File: config.mk
export PLATFORM = asap7
export DESIGN_NAME = axi_lite_arbiter
export DESIGN_NICKNAME = d
export VERILOG_FILES = /design/src/rtl/axi_lite_arbiter.sv
export SDC_FILE = /design/constraint.sdc
export NUM_CORES = 1
export LEC_CHECK = 0
export ABC_AREA = 1
export BUFFER_PORTS_ARGS = -buffer_cell BUFx2_ASAP7_75t_R
export CORE_ASPECT_RATIO = 0.5
export CORE_MARGIN = 1
export CORE_UTILIZATION = 50
export CORNER = TC
export CTS_CLUSTER_SIZE = 30
export DETAILED_ROUTE_END_ITERATION = 16
export PLACE_DENSITY = 0.83
export SLEW_MARGIN = 20
export SYNTH_ARGS = -nofsm -noshare
export SYNTH_HDL_FRONTEND = slang
export SYNTH_SLANG_ARGS = --single-unit
File: constraint.sdc
# times in ps, capacitances in fF
create_clock -name aclk -period 350 [get_ports aclk]
set_input_delay 70 -clock aclk [delete_from_list [all_inputs] [get_ports aclk]]
set_output_delay 70 -clock aclk [all_outputs]
set_load 1 [all_outputs]
File: src/rtl/axi_lite_arbiter.sv
// Round-robin arbiter sharing one AXI4-Lite master port among NUM_REQ
// command/response clients, with one transaction outstanding at a time.
module axi_lite_arbiter #(
  parameter int NUM_REQ = 2,
  parameter int ADDR_W  = 32,
  parameter int DATA_W  = 32
) (
  input  logic                         aclk,
  input  logic                         areset_n,
  input  logic [NUM_REQ-1:0]           req_valid,
  input  logic [NUM_REQ-1:0]           req_write,
  input  logic [NUM_REQ*ADDR_W-1:0]    req_addr,
  input  logic [NUM_REQ*DATA_W-1:0]    req_wdata,
  input  logic [NUM_REQ*(DATA_W/8)-1:0] req_wstrb,
  output logic [NUM_REQ-1:0]           req_ready,
  output logic [NUM_REQ-1:0]           rsp_valid,
  output logic [DATA_W-1:0]            rsp_rdata,
  output logic [1:0]                   rsp_resp,
  output logic [ADDR_W-1:0]            awaddr,
  output logic                         awvalid,
  input  logic                         awready,
  output logic [DATA_W-1:0]            wdata,
  output logic [DATA_W/8-1:0]          wstrb,
  output logic                         wvalid,
  input  logic                         wready,
  input  logic [1:0]                   bresp,
  input  logic                         bvalid,
  output logic                         bready,
  output logic [ADDR_W-1:0]            araddr,
  output logic                         arvalid,
  input  logic                         arready,
  input  logic [DATA_W-1:0]            rdata,
  input  logic [1:0]                   rresp,
  input  logic                         rvalid,
  output logic                         rready
);

  localparam int          IDX_W  = (NUM_REQ > 1) ? $clog2(NUM_REQ) : 1;
  localparam int          STRB_W = DATA_W / 8;
  localparam int unsigned NREQ_U = NUM_REQ;

  typedef enum logic [2:0] {
    IDLE,
    RADDR,
    RDATA,
    WRITE,
    WRESP,
    RSP
  } state_t;

  state_t              state_q, state_d;
  logic [IDX_W-1:0]    last_q, last_d;
  logic [IDX_W-1:0]    gnt_id_q, gnt_id_d;
  logic [ADDR_W-1:0]   addr_q, addr_d;
  logic [DATA_W-1:0]   wdata_q, wdata_d;
  logic [STRB_W-1:0]   wstrb_q, wstrb_d;
  logic                aw_done_q, aw_done_d;
  logic                w_done_q, w_done_d;
  logic [DATA_W-1:0]   rdata_q, rdata_d;
  logic [1:0]          resp_q, resp_d;

  logic                grant_found;
  logic [IDX_W-1:0]    grant_idx;
  logic                grant_en;
  int unsigned         cand;
  logic [ADDR_W-1:0]   sel_addr;
  logic [DATA_W-1:0]   sel_wdata;
  logic [STRB_W-1:0]   sel_wstrb;
  logic                sel_write;

  // Search starts one past the last winner and wraps, giving round-robin order.
  always_comb begin
    grant_found = 1'b0;
    grant_idx   = '0;
    cand        = '0;
    for (int unsigned off = 1; off <= NREQ_U; off++) begin
      cand = {{(32-IDX_W){1'b0}}, last_q} + off;
      if (cand >= NREQ_U) cand = cand - NREQ_U;
      if (!grant_found && req_valid[cand[IDX_W-1:0]]) begin
        grant_found = 1'b1;
        grant_idx   = cand[IDX_W-1:0];
      end
    end
  end

  // Accept pulses are suppressed while reset is held so none escape unregistered.
  assign grant_en = (state_q == IDLE) && areset_n;

  always_comb begin
    sel_addr  = '0;
    sel_wdata = '0;
    sel_wstrb = '0;
    sel_write = 1'b0;
    for (int unsigned i = 0; i < NREQ_U; i++) begin
      if (grant_idx == IDX_W'(i)) begin
        sel_addr  = req_addr[i*ADDR_W +: ADDR_W];
        sel_wdata = req_wdata[i*DATA_W +: DATA_W];
        sel_wstrb = req_wstrb[i*STRB_W +: STRB_W];
        sel_write = req_write[i];
      end
    end
  end

  always_comb begin
    state_d   = state_q;
    last_d    = last_q;
    gnt_id_d  = gnt_id_q;
    addr_d    = addr_q;
    wdata_d   = wdata_q;
    wstrb_d   = wstrb_q;
    aw_done_d = aw_done_q;
    w_done_d  = w_done_q;
    rdata_d   = rdata_q;
    resp_d    = resp_q;
    case (state_q)
      IDLE: begin
        if (grant_found) begin
          gnt_id_d  = grant_idx;
          last_d    = grant_idx;
          addr_d    = sel_addr;
          wdata_d   = sel_wdata;
          wstrb_d   = sel_wstrb;
          aw_done_d = 1'b0;
          w_done_d  = 1'b0;
          state_d   = sel_write ? WRITE : RADDR;
        end
      end
      RADDR: begin
        if (arready) state_d = RDATA;
      end
      RDATA: begin
        if (rvalid) begin
          rdata_d = rdata;
          resp_d  = rresp;
          state_d = RSP;
        end
      end
      WRITE: begin
        // AW and W complete independently; advance once both have handshaken.
        aw_done_d = aw_done_q | awready;
        w_done_d  = w_done_q | wready;
        if (aw_done_d && w_done_d) state_d = WRESP;
      end
      WRESP: begin
        if (bvalid) begin
          rdata_d = '0;
          resp_d  = bresp;
          state_d = RSP;
        end
      end
      RSP:     state_d = IDLE;
      default: state_d = IDLE;
    endcase
  end

  always_ff @(posedge aclk or negedge areset_n) begin
    if (!areset_n) begin
      state_q   <= IDLE;
      last_q    <= IDX_W'(NREQ_U - 1);
      gnt_id_q  <= '0;
      addr_q    <= '0;
      wdata_q   <= '0;
      wstrb_q   <= '0;
      aw_done_q <= 1'b0;
      w_done_q  <= 1'b0;
      rdata_q   <= '0;
      resp_q    <= '0;
    end else begin
      state_q   <= state_d;
      last_q    <= last_d;
      gnt_id_q  <= gnt_id_d;
      addr_q    <= addr_d;
      wdata_q   <= wdata_d;
      wstrb_q   <= wstrb_d;
      aw_done_q <= aw_done_d;
      w_done_q  <= w_done_d;
      rdata_q   <= rdata_d;
      resp_q    <= resp_d;
    end
  end

  always_comb begin
    arvalid   = (state_q == RADDR);
    araddr    = arvalid ? addr_q : '0;
    rready    = (state_q == RDATA);
    awvalid   = (state_q == WRITE) && !aw_done_q;
    awaddr    = awvalid ? addr_q : '0;
    wvalid    = (state_q == WRITE) && !w_done_q;
    wdata     = wvalid ? wdata_q : '0;
    wstrb     = wvalid ? wstrb_q : '0;
    bready    = (state_q == WRESP);
    rsp_rdata = rdata_q;
    rsp_resp  = resp_q;
    req_ready = '0;
    rsp_valid = '0;
    for (int unsigned i = 0; i < NREQ_U; i++) begin
      req_ready[i] = grant_en && grant_found && (grant_idx == IDX_W'(i));
      rsp_valid[i] = (state_q == RSP) && (gnt_id_q == IDX_W'(i));
    end
  end

endmodule

==> run summary, run 1 <==
The flow ran to the end, but the final reports show violations. The checks that failed: setup timing. The slew at the pin with the worst max-slew slack is 242 ps, and the number of I/O port buffers is 325. In this run, the number of DRC markers left after iteration 0 of detailed routing was 164. Simple-gate area share of the yosys netlist: 0.196. The tools report the total of fill cells in the finished design as 964. For the number of warnings reported in the yosys synthesis log, the log shows 1.

The most crowded layer after global routing is M2. The mean instance size in the synthesized netlist works out to 0.143 sq um. The fraction of layout instances using a drive strength above 1 is 0.406, and the number of nets with antenna violations after detailed routing is 0.

The tools report the M3 usage in global routing as 0.242. At the worst endpoint, the arrival time is 294 ps. The run gives 0.431 as the sequential share of the synthesized area. Ranked by total cell area, the synthesized netlist is headed by DFFASRHQNx1_ASAP7_75t_R, OAI22x1_ASAP7_75t_R, NOR2x1_ASAP7_75t_R. The number of pins with negative max-slew slack in the final report was 0; the row count was 35. Part of the cycle the worst path needs: 1.04. The M4 track demand over resource in global routing came out at 0.0464. From synthesis to final layout, the design area changed by 38.2%. The tree is rooted in a BUFx4_ASAP7_75t_R. The share of Yosys cell area claimed by the top area cell type works out to 0.431.

The amount of wire on M4 after detailed routing was 299 um. The multi-input combinational cells in the finished layout cover a total of 46.6 sq um. The peak supply drop was 5.68 mV; the clock buffer count from CTS was 9. The detailed-placement wirelength estimate was 1.94 mm. The tools report the storage element area as 41.3 sq um. Complex-gate fraction of the synthesized area: 0.260. Starting density of the core: 0.519. The worst setup slack after layout is -14.3 ps, and the clock slew at the register clock pins of the worst setup and hold paths is 35 ps. The post-place setup slack was 35.4 ps. For the final routed wirelength across all metal layers, the log shows 2.55 mm.

The cell count after synthesis is 669. The type of the most critical hold path is in -> reg. The first global-routing pass estimated 3.92 mm of wire.

By area, the combinational part of the netlist is dominated by compound AO/OA/AOI/OAI gates. The tools report the count of hold-fix buffers inserted at cts as 0. The critical path launch point type is a flip-flop. Setup violations remaining at the end of the flow were counted as 69.

The area share of xor/xnor cells in the synthesized design was 0; the top achievable clock speed was 2740 MHz. The synthesized design spends more area on one cell type than any other, namely DFFASRHQNx1_ASAP7_75t_R. The synthesized design contains 109 register bits. The M3 layer wire length in the routed design was 1.21 mm; the area of the mapped netlist was 95.9 sq um. The floorplan step defined a core boundary enclosing 185 sq um.

Measured along the y axis, the die boundary spans 11.8 um. Data on the critical path is required at its endpoint by 280 ps. On the final layout, the worst hold slack is 14.0 ps.

The clock net in this run drives a total of 109 sinks. The adder and majority gate portion of the synthesized area was 0. TritonCTS built the clock tree. Aggregate global-route resource usage: 0.122. The most used flip-flop cell after synthesis was DFFASRHQNx1_ASAP7_75t_R.

The count of antenna diodes in the layout came out at 0. Setup repair after global routing could not meet its margin everywhere. The final estimated routing congestion in global placement is 0.580. The boundary pin count is 326, and the via count of the first global-routing pass is 7,829. For this run the aggregate overflow at the end of global routing stands at 0.

The share of flip-flops with an asynchronous set or reset after synthesis was 1.00. The M2 capacity usage during global routing was 0.243; the post-route clock skew was 5.54 ps. The endpoint type of the worst setup path was an output pin. For the count of cell types in the netlist, the log shows 29. The final layout contains 1,288 nets.

The number of hold violations in the final report came out at 0. For this design the static power due to leakage is 0.102 uW. The later pin in the worst-skew pair is clocked with a latency of 69 ps. The die covers 255 sq um. The largest fanout of any net on the critical path came out at 16. The routed layout has 7,991 vias.

After layout, the minimum clock period comes to 364 ps. The run gives 3 as the H-tree depth. The category of the critical setup timing path is reg -> out. For this block, wires on M2 add up to 764 um. The die is 21.6 um wide. The worst-case headroom to the max-slew limit was 0.244; the areal power density over the cells was 16,800 mW/mm^2. Using the TritonRoute via totals, the vias-per-cell ratio works out to 6.77. Entering global routing, the biggest net connects 71 pins. Before antenna repair, the detailed router went through 4 iterations. Dividing the detail-routed wire length by the instance count gives 2.16 um.

Max-cap violations in this run came to 0. After detailed routing, the number of remaining DRC violations is 0. The maximum buffer depth of the clock tree came out at 2.
layout by cell type, fill, tap and decap left out:
master / instances
AOI22x1_ASAP7_75t_R: 1
INVx4_ASAP7_75t_R: 3
AND3x1_ASAP7_75t_R: 36
INVx5_ASAP7_75t_R: 1
OAI21x1_ASAP7_75t_R: 77
BUFx4f_ASAP7_75t_R: 1
BUFx4_ASAP7_75t_R: 9
AO22x1_ASAP7_75t_R: 1
CKINVDCx6p67_ASAP7_75t_R: 1
AOI21x1_ASAP7_75t_R: 2
NOR2x1_ASAP7_75t_R: 96
BUFx12f_ASAP7_75t_R: 8
NAND2x1_ASAP7_75t_R: 8
INVx6_ASAP7_75t_R: 1
INVx3_ASAP7_75t_R: 3
BUFx6f_ASAP7_75t_R: 11
BUFx10_ASAP7_75t_R: 4
NOR2x2_ASAP7_75t_R: 48
AND2x6_ASAP7_75t_R: 1
OA21x2_ASAP7_75t_R: 1
AO21x1_ASAP7_75t_R: 6
BUFx2_ASAP7_75t_R: 271
AO31x2_ASAP7_75t_R: 1
NOR3x1_ASAP7_75t_R: 2
NAND2x2_ASAP7_75t_R: 2
INVx2_ASAP7_75t_R: 3
BUFx3_ASAP7_75t_R: 73
INVx8_ASAP7_75t_R: 1
AND3x4_ASAP7_75t_R: 1
NAND3x1_ASAP7_75t_R: 2
INVx1_ASAP7_75t_R: 110
AND2x4_ASAP7_75t_R: 1
OAI22x1_ASAP7_75t_R: 100
TIEHIx1_ASAP7_75t_R: 109
NAND3x2_ASAP7_75t_R: 2
DFFASRHQNx1_ASAP7_75t_R: 109
AND2x2_ASAP7_75t_R: 4
worst paths after layout:
path | end | start | slack (ps) | cells past startpoint
max | araddr[26] | state_q[1]$_DFFE_PN0P_ | -14 | 6
min | addr_q[22]$_DFFE_PN0P_ | req_addr[54] | 14 | 3
max reg2reg | wstrb_q[0]$_DFFE_PN0P_ | state_q[1]$_DFFE_PN0P_ | 3 | 9
min reg2reg | rsp_rdata[21]$_DFFE_PN0P_ | rsp_rdata[21]$_DFFE_PN0P_ | 54 | 1
max in group asynchronous | last_q$_DFFE_PN1P_ | areset_n | 217 | 2
min in group asynchronous | wdata_q[8]$_DFFE_PN0P_ | areset_n | 33 | 2
worst max-delay path, cell delays in order, from the launching register on:
cell and delay (ps):
DFFASRHQNx1_ASAP7_75t_R 77, BUFx3_ASAP7_75t_R 30, BUFx6f_ASAP7_75t_R 18, NAND3x2_ASAP7_75t_R 26
BUFx12f_ASAP7_75t_R 30, NOR2x1_ASAP7_75t_R 14, BUFx2_ASAP7_75t_R 23
synthesized netlist by cell type, types with 3 or more instances:
master,n
NOR2x1_ASAP7_75t_R,142
INVx1_ASAP7_75t_R,110
DFFASRHQNx1_ASAP7_75t_R,109
OAI22x1_ASAP7_75t_R,100
OAI21x1_ASAP7_75t_R,77
AND3x1_ASAP7_75t_R,37
BUFx2_ASAP7_75t_R,26
BUFx6f_ASAP7_75t_R,9
NAND2x1_ASAP7_75t_R,8
AO21x1_ASAP7_75t_R,6
BUFx3_ASAP7_75t_R,6
AND2x2_ASAP7_75t_R,5
BUFx12f_ASAP7_75t_R,5
BUFx4f_ASAP7_75t_R,5
INVx2_ASAP7_75t_R,3
layer usage:
metal  part of all wire  up-vias
M5                 0.11        2
M2                 0.30     4146
M1                    -     2938
M6                    0        0
M7                    0        -
M3                 0.48      642
M4                 0.12      263
repair_timing:
item | in CTS | in global routing
gates cloned | 3 | 0
setup buffers | 12 | 5
endpoints found under the setup margin | 97 | 104
pin swaps | 3 | 13
gates resized for setup | 90 | 55
report_power, final:
part           leakage [uW]  switching, uW  internal, uW  total (uW)
Sequential           0.0183            209           616         825
Clock               0.00202            130          68.2         198
Combinational        0.0814            661           540        1200
Total                 0.102            999          1220        2220
kinds of logic after synthesis:
family	count (synthesis)
other cells	1
simple gates	203
buf+inv	167
compound gates	189
flops	109
per-stage QoR:
step	std cells	TNS (ps)	utilization	total power [uW]	area, sq um
2_1_floorplan	777	0	-	1630	101
3_3_place_gp	1144	0	0.668	1840	123
3_5_place_dp	1144	0	0.668	1860	123
4_1_cts	1175	-477	0.705	2150	130
5_1_grt	1180	-1472	0.718	2300	133
6_report	1180	-689	0.718	2220	133
sequential cells by signal (all words and copies together) (netlist names):
| name | count |
|---|---|
| gnt_id_q | 1 |
| wdata_q | 32 |
| state_q | 3 |
| wstrb_q | 4 |
| aw_done_q | 1 |
| last_q | 1 |
| rsp_rdata | 32 |
| w_done_q | 1 |
| rsp_resp | 2 |
| addr_q | 32 |
final cells by class:
cell class,instances,area share
Timing Repair inverter,1,0.000880
Sequential cell,109,0.312
Clock inverter,6,0.00572
Tap cell,70,0.0154
Clock buffer,10,0.00847
Timing Repair Buffer,367,0.231
Inverter,116,0.0400
Tie cell,109,0.0360
Multi-Input combinational cell,392,0.351
(Power assumes the default switching activity.)
==> run 2, diff against run 1 <==
--- a/config.mk
+++ b/config.mk
@@ -5,14 +5,14 @@
 export SDC_FILE = /design/constraint.sdc
 export NUM_CORES = 1
 export LEC_CHECK = 0
-export ABC_AREA = 1
 export BUFFER_PORTS_ARGS = -buffer_cell BUFx2_ASAP7_75t_R
 export CORE_ASPECT_RATIO = 0.5
 export CORE_MARGIN = 1
-export CORE_UTILIZATION = 50
+export CORE_UTILIZATION = 49
 export CORNER = TC
 export CTS_CLUSTER_SIZE = 30
 export DETAILED_ROUTE_END_ITERATION = 16
+export MAX_ROUTING_LAYER = M5
 export PLACE_DENSITY = 0.83
 export SLEW_MARGIN = 20
 export SYNTH_ARGS = -nofsm -noshare
==> run summary, run 2 <==
The tools report the setup TNS after final layout as -934 ps. The data required time of the worst path is 280 ps, and the count of cell types in the netlist is 26. The die is 21.1 um wide.

The sequential group share of total power is 0.373. Leaving out fill and tap cells, the most frequent cells in the layout are BUFx2_ASAP7_75t_R, BUFx3_ASAP7_75t_R, INVx1_ASAP7_75t_R. The worst-case headroom to the max-slew limit came out at 0.419.

Buffers placed on the I/O ports in this run total 325. In this run, the number of DRC markers left after iteration 0 of detailed routing was 210. The tools report the count of hold-fix buffers inserted at cts as 0. Worst flop-to-flop path endpoint: rsp_rdata[21]$_DFFE_PN0P_.

The tree is rooted in a BUFx4_ASAP7_75t_R. The tools report the launch point of the critical path as state_q[1]$_DFFE_PN0P_. The share of flip-flops with an asynchronous set or reset after synthesis came out at 1.00. The logs give 876 uW for the switching power and 109 for the number of clock sinks. Number of hold violations in the final report: 0. TritonCTS built the clock tree. Walking the worst path, the cells encountered are BUFx3 > AND2x4 > NAND2x2 > BUFx6f > NOR2x1 > BUFx3. After detailed routing, the average wire length per cell comes to 2.14 um. Number of pins with negative max-slew slack in the final report: 0. For the pin with the worst max-slew slack, the measured transition is 186 ps. The path depth of the worst reg2reg path is 9, and the maximum single-stage delay on the critical path is 72 ps. The most frequent standard cell in the layout excluding fill and tap cells was BUFx2_ASAP7_75t_R.

The clock tree synthesis step divided the H-tree into 3 levels. The sum of overflow across all layers after global routing is 0, and the first-pass GRT wire length is 3.84 mm. The final instance area came out at 128 sq um.

Detailed-placement wirelength estimate: 1.90 mm. For the finished layout, the period the worst path requires is 365 ps. The detailed-route DRC error count is 0, and the largest fanout of any net on the critical path is 8. Cell type of the slowest stage on the worst timing path: DFFASRHQNx1_ASAP7_75t_R.

The sequential share of the synthesized area came out at 0.461. The commonest cells after synthesis are INVx1_ASAP7_75t_R, DFFASRHQNx1_ASAP7_75t_R, NOR2x1_ASAP7_75t_R. Derived from the worst setup path, the maximum achievable clock frequency is 2740 MHz.

The combinational group share of total power is 0.532. Number of nets with antenna violations after detailed routing: 0. Setup slack on the worst reg-to-reg path comes out at 14 ps. The starting density of the core was 0.497.

The utilization of the core after routing came out at 0.710. Synthesis handed over a netlist of 660 instances. The mean instance size in the synthesized netlist came out at 0.136 sq um.

After floorplanning, the core was divided into 35 placement rows. Setup violations remaining at the end of the flow were counted as 104. Across all layers, the routed design uses 8,008 vias. The internal power of the cells totals 1280 uW. The worst hold margin was 17.6 ps. By area the synthesized netlist is led by DFFASRHQNx1_ASAP7_75t_R, NOR2x1_ASAP7_75t_R, AOI21x1_ASAP7_75t_R. The count of max-cap constraint violations is 0, and the share of Yosys cell area claimed by the top area cell type is 0.461. The leading area contributor after synthesis is DFFASRHQNx1_ASAP7_75t_R. The worst setup slack after layout was -14.6 ps; the boundary pin count was 326.

The die covers 244 sq um. The largest net degree at the start of global routing is 86. The worst register-to-register path begins at state_q[0]$_DFFE_PN0P_. The logs give 7,629 for the via count of the first global-routing pass and 0.158 for the aggregate global-route resource usage.

Summing all placed instances gives a cell area of 119 sq um. The tightest min-delay check is of the in -> reg type. The clock slew at the register clock pins of the worst setup and hold paths is 34 ps. The part of the cycle the worst path needs was 1.04; the final routed wirelength across all metal layers was 2.52 mm.

Data on the critical path arrives at its endpoint at 295 ps. The cell repeated most along the worst path was BUFx3_ASAP7_75t_R. Relative to the synthesized area, the layout overhead comes to 42.7%. The final reports fail on setup timing. In the final design database the tool counted 1,282 nets.

The switching part of the total is 0.406, and the first-pass iteration count of the detailed router is 4. The areal power density over the cells was 16,900 mW/mm^2. STA classifies the critical path endpoint as an output pin.

The run gives 0.095 as the share of power burned in the clock network. The peak supply drop came out at 5.29 mV. The cell with the most instances after synthesis is INVx1_ASAP7_75t_R.

The clock passes through at most 2 buffers. The most used flip-flop cell after synthesis was DFFASRHQNx1_ASAP7_75t_R. Setup repair after global routing could not meet its margin everywhere. The region available for standard cell placement spans 180 sq um. Following the worst setup path forward leads to its endpoint at araddr[31].

In the routed layout, each cell is associated on average with a via count of 6.82. 0 antenna diodes ended up in the layout. Clock skew on the completed layout was measured at 7.07 ps. The fraction of layout instances using a drive strength above 1 came out at 0.462. The critical path is of the reg -> out type.

The flow ran to the end, but the final reports show violations. For the worst-skew pair, the clock arrives at the later sink with an insertion delay of 68 ps. The flip-flop and latch count after synthesis was 109. The number of clock buffers added by TritonCTS is 9. For this design the static power due to leakage is 0.103 uW. In this run the cell area of the synthesized design comes to 89.6 sq um. STA classifies the critical path startpoint as a flip-flop. For the number of warnings reported in the yosys synthesis log, the log shows 1.

Final estimated routing congestion in global placement: 0.648. The vertical extent of the die is 11.6 um.
run 2: cell types whose count changed in the layout (fill, tap and decap cells not counted), sizes merged, moves of 4 or more:
cell / change
INV: -4
OAI21: -74
NOR2: -41
OA211: +69
NAND2: +63
OAI22: -100
OA21: +5
AOI21: +67
AO32: +33
AND3: -30
BUF: +6
NAND3: -4
run 2: worst min path at each step:
stage / startpoint / endpoint / cells past startpoint
after floorplan: areset_n / last_q$_DFFE_PN1P_ / 0
after global placement: wdata_q[16]$_DFFE_PN0P_ / wdata_q[16]$_DFFE_PN0P_ / 1
after detailed placement: wdata_q[7]$_DFFE_PN0P_ / wdata_q[7]$_DFFE_PN0P_ / 1
after CTS: rdata[12] / rsp_rdata[12]$_DFFE_PN0P_ / 2
after global routing: rdata[2] / rsp_rdata[2]$_DFFE_PN0P_ / 2
final: rdata[4] / rsp_rdata[4]$_DFFE_PN0P_ / 2
run 2: final cells by class:
type / count / area (sq um)
Fill cell: 922 / 52.3
Multi-Input combinational cell: 384 / 41.4
Sequential cell: 109 / 41.3
Timing Repair Buffer: 370 / 31.1
Inverter: 116 / 5.25
Tie cell: 109 / 4.77
Tap cell: 70 / 2.04
Clock buffer: 13 / 1.47
Clock inverter: 3 / 0.510
run 2: logic make-up after synthesis:
kind of cell	Yosys count	share of synthesized area
other cells	1	0.000488
flops	109	0.461
simple gates	194	0.192
compound gates	190	0.245
buf+inv	166	0.102
run 2: critical path, delay by kind of cell, from the launching register on:
kind | cells | cell delay [ps]
buf+inv | 3 | 88
flops | 1 | 72
simple gates | 3 | 63
run 2: per-stage QoR:
step | total power (uW) | instances | setup WS (ps)
after floorplan | 1440 | 768 | 49.2
after global placement | 1740 | 1136 | 29.4
after detailed placement | 1760 | 1136 | 19.7
after CTS | 2070 | 1167 | -8.72
after global routing | 2240 | 1174 | -23.0
final | 2160 | 1174 | -14.6
run 2: timing repair:
action | 4_1_cts | 5_1_grt
setup buffers | 8 | 6
gates resized for setup | 107 | 75
pin swaps | 2 | 2
cloned | 7 | 1
setup endpoints to repair | 99 | 105
run 2: power by group through the flow:
stage / registers (uW) / clock network (uW) / logic [uW]
after floorplan: 769 / 0 / 671
after global placement: 795 / 0 / 943
after detailed placement: 797 / 0 / 963
after CTS: 785 / 207 / 1080
after global routing: 818 / 218 / 1200
final: 805 / 205 / 1150
run 2: metal layers:
layer,vias up,wire (um),track usage
M1,2930,-,-
M6,0,0,-
M7,-,0,-
M2,4144,791,0.250
M4,253,272,0.0360
M3,681,1200,0.244
M5,0,251,0.0664
==> run 3, diff against run 2 <==
--- a/config.mk
+++ b/config.mk
@@ -8,12 +8,12 @@
 export BUFFER_PORTS_ARGS = -buffer_cell BUFx2_ASAP7_75t_R
 export CORE_ASPECT_RATIO = 0.5
 export CORE_MARGIN = 1
-export CORE_UTILIZATION = 49
+export CORE_UTILIZATION = 44
 export CORNER = TC
 export CTS_CLUSTER_SIZE = 30
 export DETAILED_ROUTE_END_ITERATION = 16
 export MAX_ROUTING_LAYER = M5
-export PLACE_DENSITY = 0.83
+export PLACE_DENSITY = 0.76
 export SLEW_MARGIN = 20
 export SYNTH_ARGS = -nofsm -noshare
 export SYNTH_HDL_FRONTEND = slang
==> constraint.sdc (replaced) <==
# times in ps, capacitances in fF
create_clock -name aclk -period 377 [get_ports aclk]
set_input_delay 75.4 -clock aclk [delete_from_list [all_inputs] [get_ports aclk]]
set_output_delay 75.4 -clock aclk [all_outputs]
set_load 1 [all_outputs]
==> run summary, run 3 (synthesis gave the netlist of run 2 again) <==
For this design, the CTS-stage hold fixing added 0 buffers. In the routed design, unresolved DRC markers number 0. The number of pins with negative max-slew slack in the final report was 0.

The startpoint identified for the worst register-to-register timing path is state_q[0]$_DFFE_PN0P_. The fraction of layout instances using a drive strength above 1 was 0.425. TritonCTS built the clock tree. The starting density of the core came out at 0.445. Dividing total power by cell area gives a power density of 15,100 mW/mm^2.

From left edge to right edge, the die measures 22.2 um. VDD sags by at most 4.10 mV. The switching part of the total is 0.409, and the final-report setup violation count is 0.

Worst setup slack after layout: 9.99 ps. In the routed layout, each cell is associated on average with a via count of 6.65. The first global-routing pass estimated 3.63 mm of wire. The run gives 4 as the first-pass iteration count of the detailed router.

The run gives 83 as the largest net degree at the start of global routing. Max-cap violations in this run came to 0. The clock net in this run drives a total of 109 sinks.

Detailed routing inserted a total of 7,718 vias. Relative to the synthesized area, the layout overhead comes to 36.4%. At the worst endpoint, the arrival time is 292 ps. The logs give 0 for the number of nets with antenna violations after detailed routing and 3 for the H-tree depth. After clock tree synthesis, the clock-pin slew on the worst setup and hold paths is 32 ps. By startpoint and endpoint, the worst setup path is classified as reg -> out. The run gives 0.136 as the aggregate global-route resource usage. Traced cell by cell, the critical path runs through INVx5 > AND3x4 > NAND2x2 > BUFx12f > NOR2x1 > BUFx2. The maximum buffer depth of the clock tree is 2.

In this run, the number of DRC markers left after iteration 0 of detailed routing was 216. For this design the total switching power over the nets is 753 uW. Cell internal power was estimated by the tool at 1090 uW. The area of the core is 201 sq um. Across all register-to-register paths, the minimum setup slack is 59 ps. Summing all multi-input logic gate instances after layout gives 39.8 sq um. The library cells used most frequently in the layout, excluding fill and tap cells, are BUFx2_ASAP7_75t_R, INVx1_ASAP7_75t_R, DFFASRHQNx1_ASAP7_75t_R, TIEHIx1_ASAP7_75t_R, NOR2x1_ASAP7_75t_R.

Among cell families on the critical path, the largest total delay comes from flip-flops. The largest single stage delay on the critical path is 78 ps. At the pin with the least slew margin, the transition time is 183 ps. Among all stages on the critical path, the largest delay is contributed by DFFASRHQNx1_ASAP7_75t_R. Summed over all cells, the static leakage comes to 0.0906 uW. In this run the tool buffered the top-level ports with 325 buffer cells. The minimum clock period is 367 ps, and the cell area after placement is 118 sq um. Dividing the detail-routed wire length by the instance count gives 2.00 um. The worst flop-to-flop path endpoint was addr_q[4]$_DFFE_PN0P_.

The run gives 326 as the boundary pin count. The tools report the worst-case headroom to the max-slew limit as 0.429. The repair_antennas step left the layout with diodes totalling 0.

The worst setup path is launched from a flip-flop. Summing all flip-flop and latch instances after layout gives 41.3 sq um. Part of the cycle the worst path needs: 0.973.

The detailed-placement wirelength estimate is 1.82 mm, and the largest fanout of any net on the critical path is 17. Endpoint type of the worst setup path: an output pin. The vertical extent of the die came out at 12.1 um.

Wires add up to 2.32 mm. The number of nets in the layout was 1,264; the number of hold violations in the final report was 0. Static timing analysis puts the maximum clock frequency at 2720 MHz. At the worst endpoint, the required time is 302 ps.

The path depth of the worst reg2reg path came out at 6. The latest clock arrival within the worst-skew pair came out at 69 ps. The most frequent standard cell in the layout excluding fill and tap cells was BUFx2_ASAP7_75t_R. Counting the buffers created by CTS gives 9. The layout has 1,102 filler cells. Summing all non-filler instances in the final layout gives an area of 122 sq um.

The logs give 0.397 for the sequential group share of total power and 37 for the row count. The path class of the tightest hold or removal check is in -> async. The buffering stage count on the worst path with inverters included was 3; the final estimated routing congestion in global placement was 0.658. The run finished with clean final reports. The run gives 0.098 as the share of power burned in the clock network. Global routing finished with a remaining overflow of 0. The combinational group share of total power was 0.505. CTS placed an instance of BUFx4_ASAP7_75t_R at the clock tree root. At the placement stage, the worst setup path has a slack of 46.9 ps. Setup repair after global routing could not meet its margin everywhere. The logs give 268 sq um for the die area and 6.25 ps for the post-route clock skew. The run gives 7,522 as the via count of the first global-routing pass.
## run 3: layout make-up
| cell class | count | share of cell area |
|---|---|---|
| flip-flops and latches | 109 | 0.338 |
| well taps | 74 | 0.0177 |
| multi-input cells | 384 | 0.326 |
| tie cells | 109 | 0.0390 |
| repair buffers | 352 | 0.222 |
| clock inverters | 6 | 0.00608 |
| inverters | 116 | 0.0426 |
| clock buffers | 10 | 0.00919 |
## run 3: per-stage QoR
step | hold WS (ps) | setup TNS (ps) | instances | total power (uW) | utilization
final | 14.7 | 0 | 1160 | 1840 | 0.607
after global routing | 11.8 | -40.3 | 1160 | 1920 | 0.607
after CTS | 13.7 | 0 | 1154 | 1820 | 0.601
after detailed placement | 60.1 | 0 | 1132 | 1620 | 0.586
after global placement | 59.8 | 0 | 1132 | 1610 | 0.586
after floorplan | 48.7 | 0 | 768 | 1340 | -
## run 3: worst max-delay path by stage
stage | startpoint | cells past startpoint | to
after CTS | state_q[0]$_DFFE_PN0P_ | 6 | awaddr[6]
final | state_q[0]$_DFFE_PN0P_ | 6 | awaddr[3]
after detailed placement | state_q[1]$_DFFE_PN0P_ | 6 | awaddr[6]
after floorplan | state_q[1]$_DFFE_PN0P_ | 5 | awaddr[10]
after global placement | state_q[1]$_DFFE_PN0P_ | 6 | awaddr[4]
after global routing | state_q[0]$_DFFE_PN0P_ | 6 | wdata[29]
## run 3: worst reg2reg max path, stage by stage (launching register included)
cell and delay (ps):
DFFASRHQNx1_ASAP7_75t_R 80, BUFx3_ASAP7_75t_R 35, AND3x4_ASAP7_75t_R 36, OA21x2_ASAP7_75t_R 23
BUFx3_ASAP7_75t_R 37, OA211x2_ASAP7_75t_R 72, AOI21x1_ASAP7_75t_R 14
## run 3: power by group through the flow
stage	logic (uW)	clock network [uW]	registers [uW]
6_report	929	181	731
3_3_place_gp	864	0	742
5_1_grt	981	195	743
3_5_place_dp	877	0	742
4_1_cts	903	184	729
2_1_floorplan	623	0	714
## run 3: per-layer routing
| metal | global-route usage | wire, um | vias to the layer above |
|---|---|---|---|
| M1 | - | - | 2894 |
| M2 | 0.219 | 777 | 4018 |
| M3 | 0.197 | 1070 | 543 |
| M4 | 0.0376 | 219 | 263 |
| M5 | 0.0653 | 257 | 0 |
| M6 | - | 0 | 0 |
| M7 | - | 0 | - |
## run 3: repair_timing
item,in CTS,in global routing
endpoints found under the setup margin,98,101
pin swaps,1,1
setup buffers,5,5
resized for setup,12,19
gates cloned,2,1
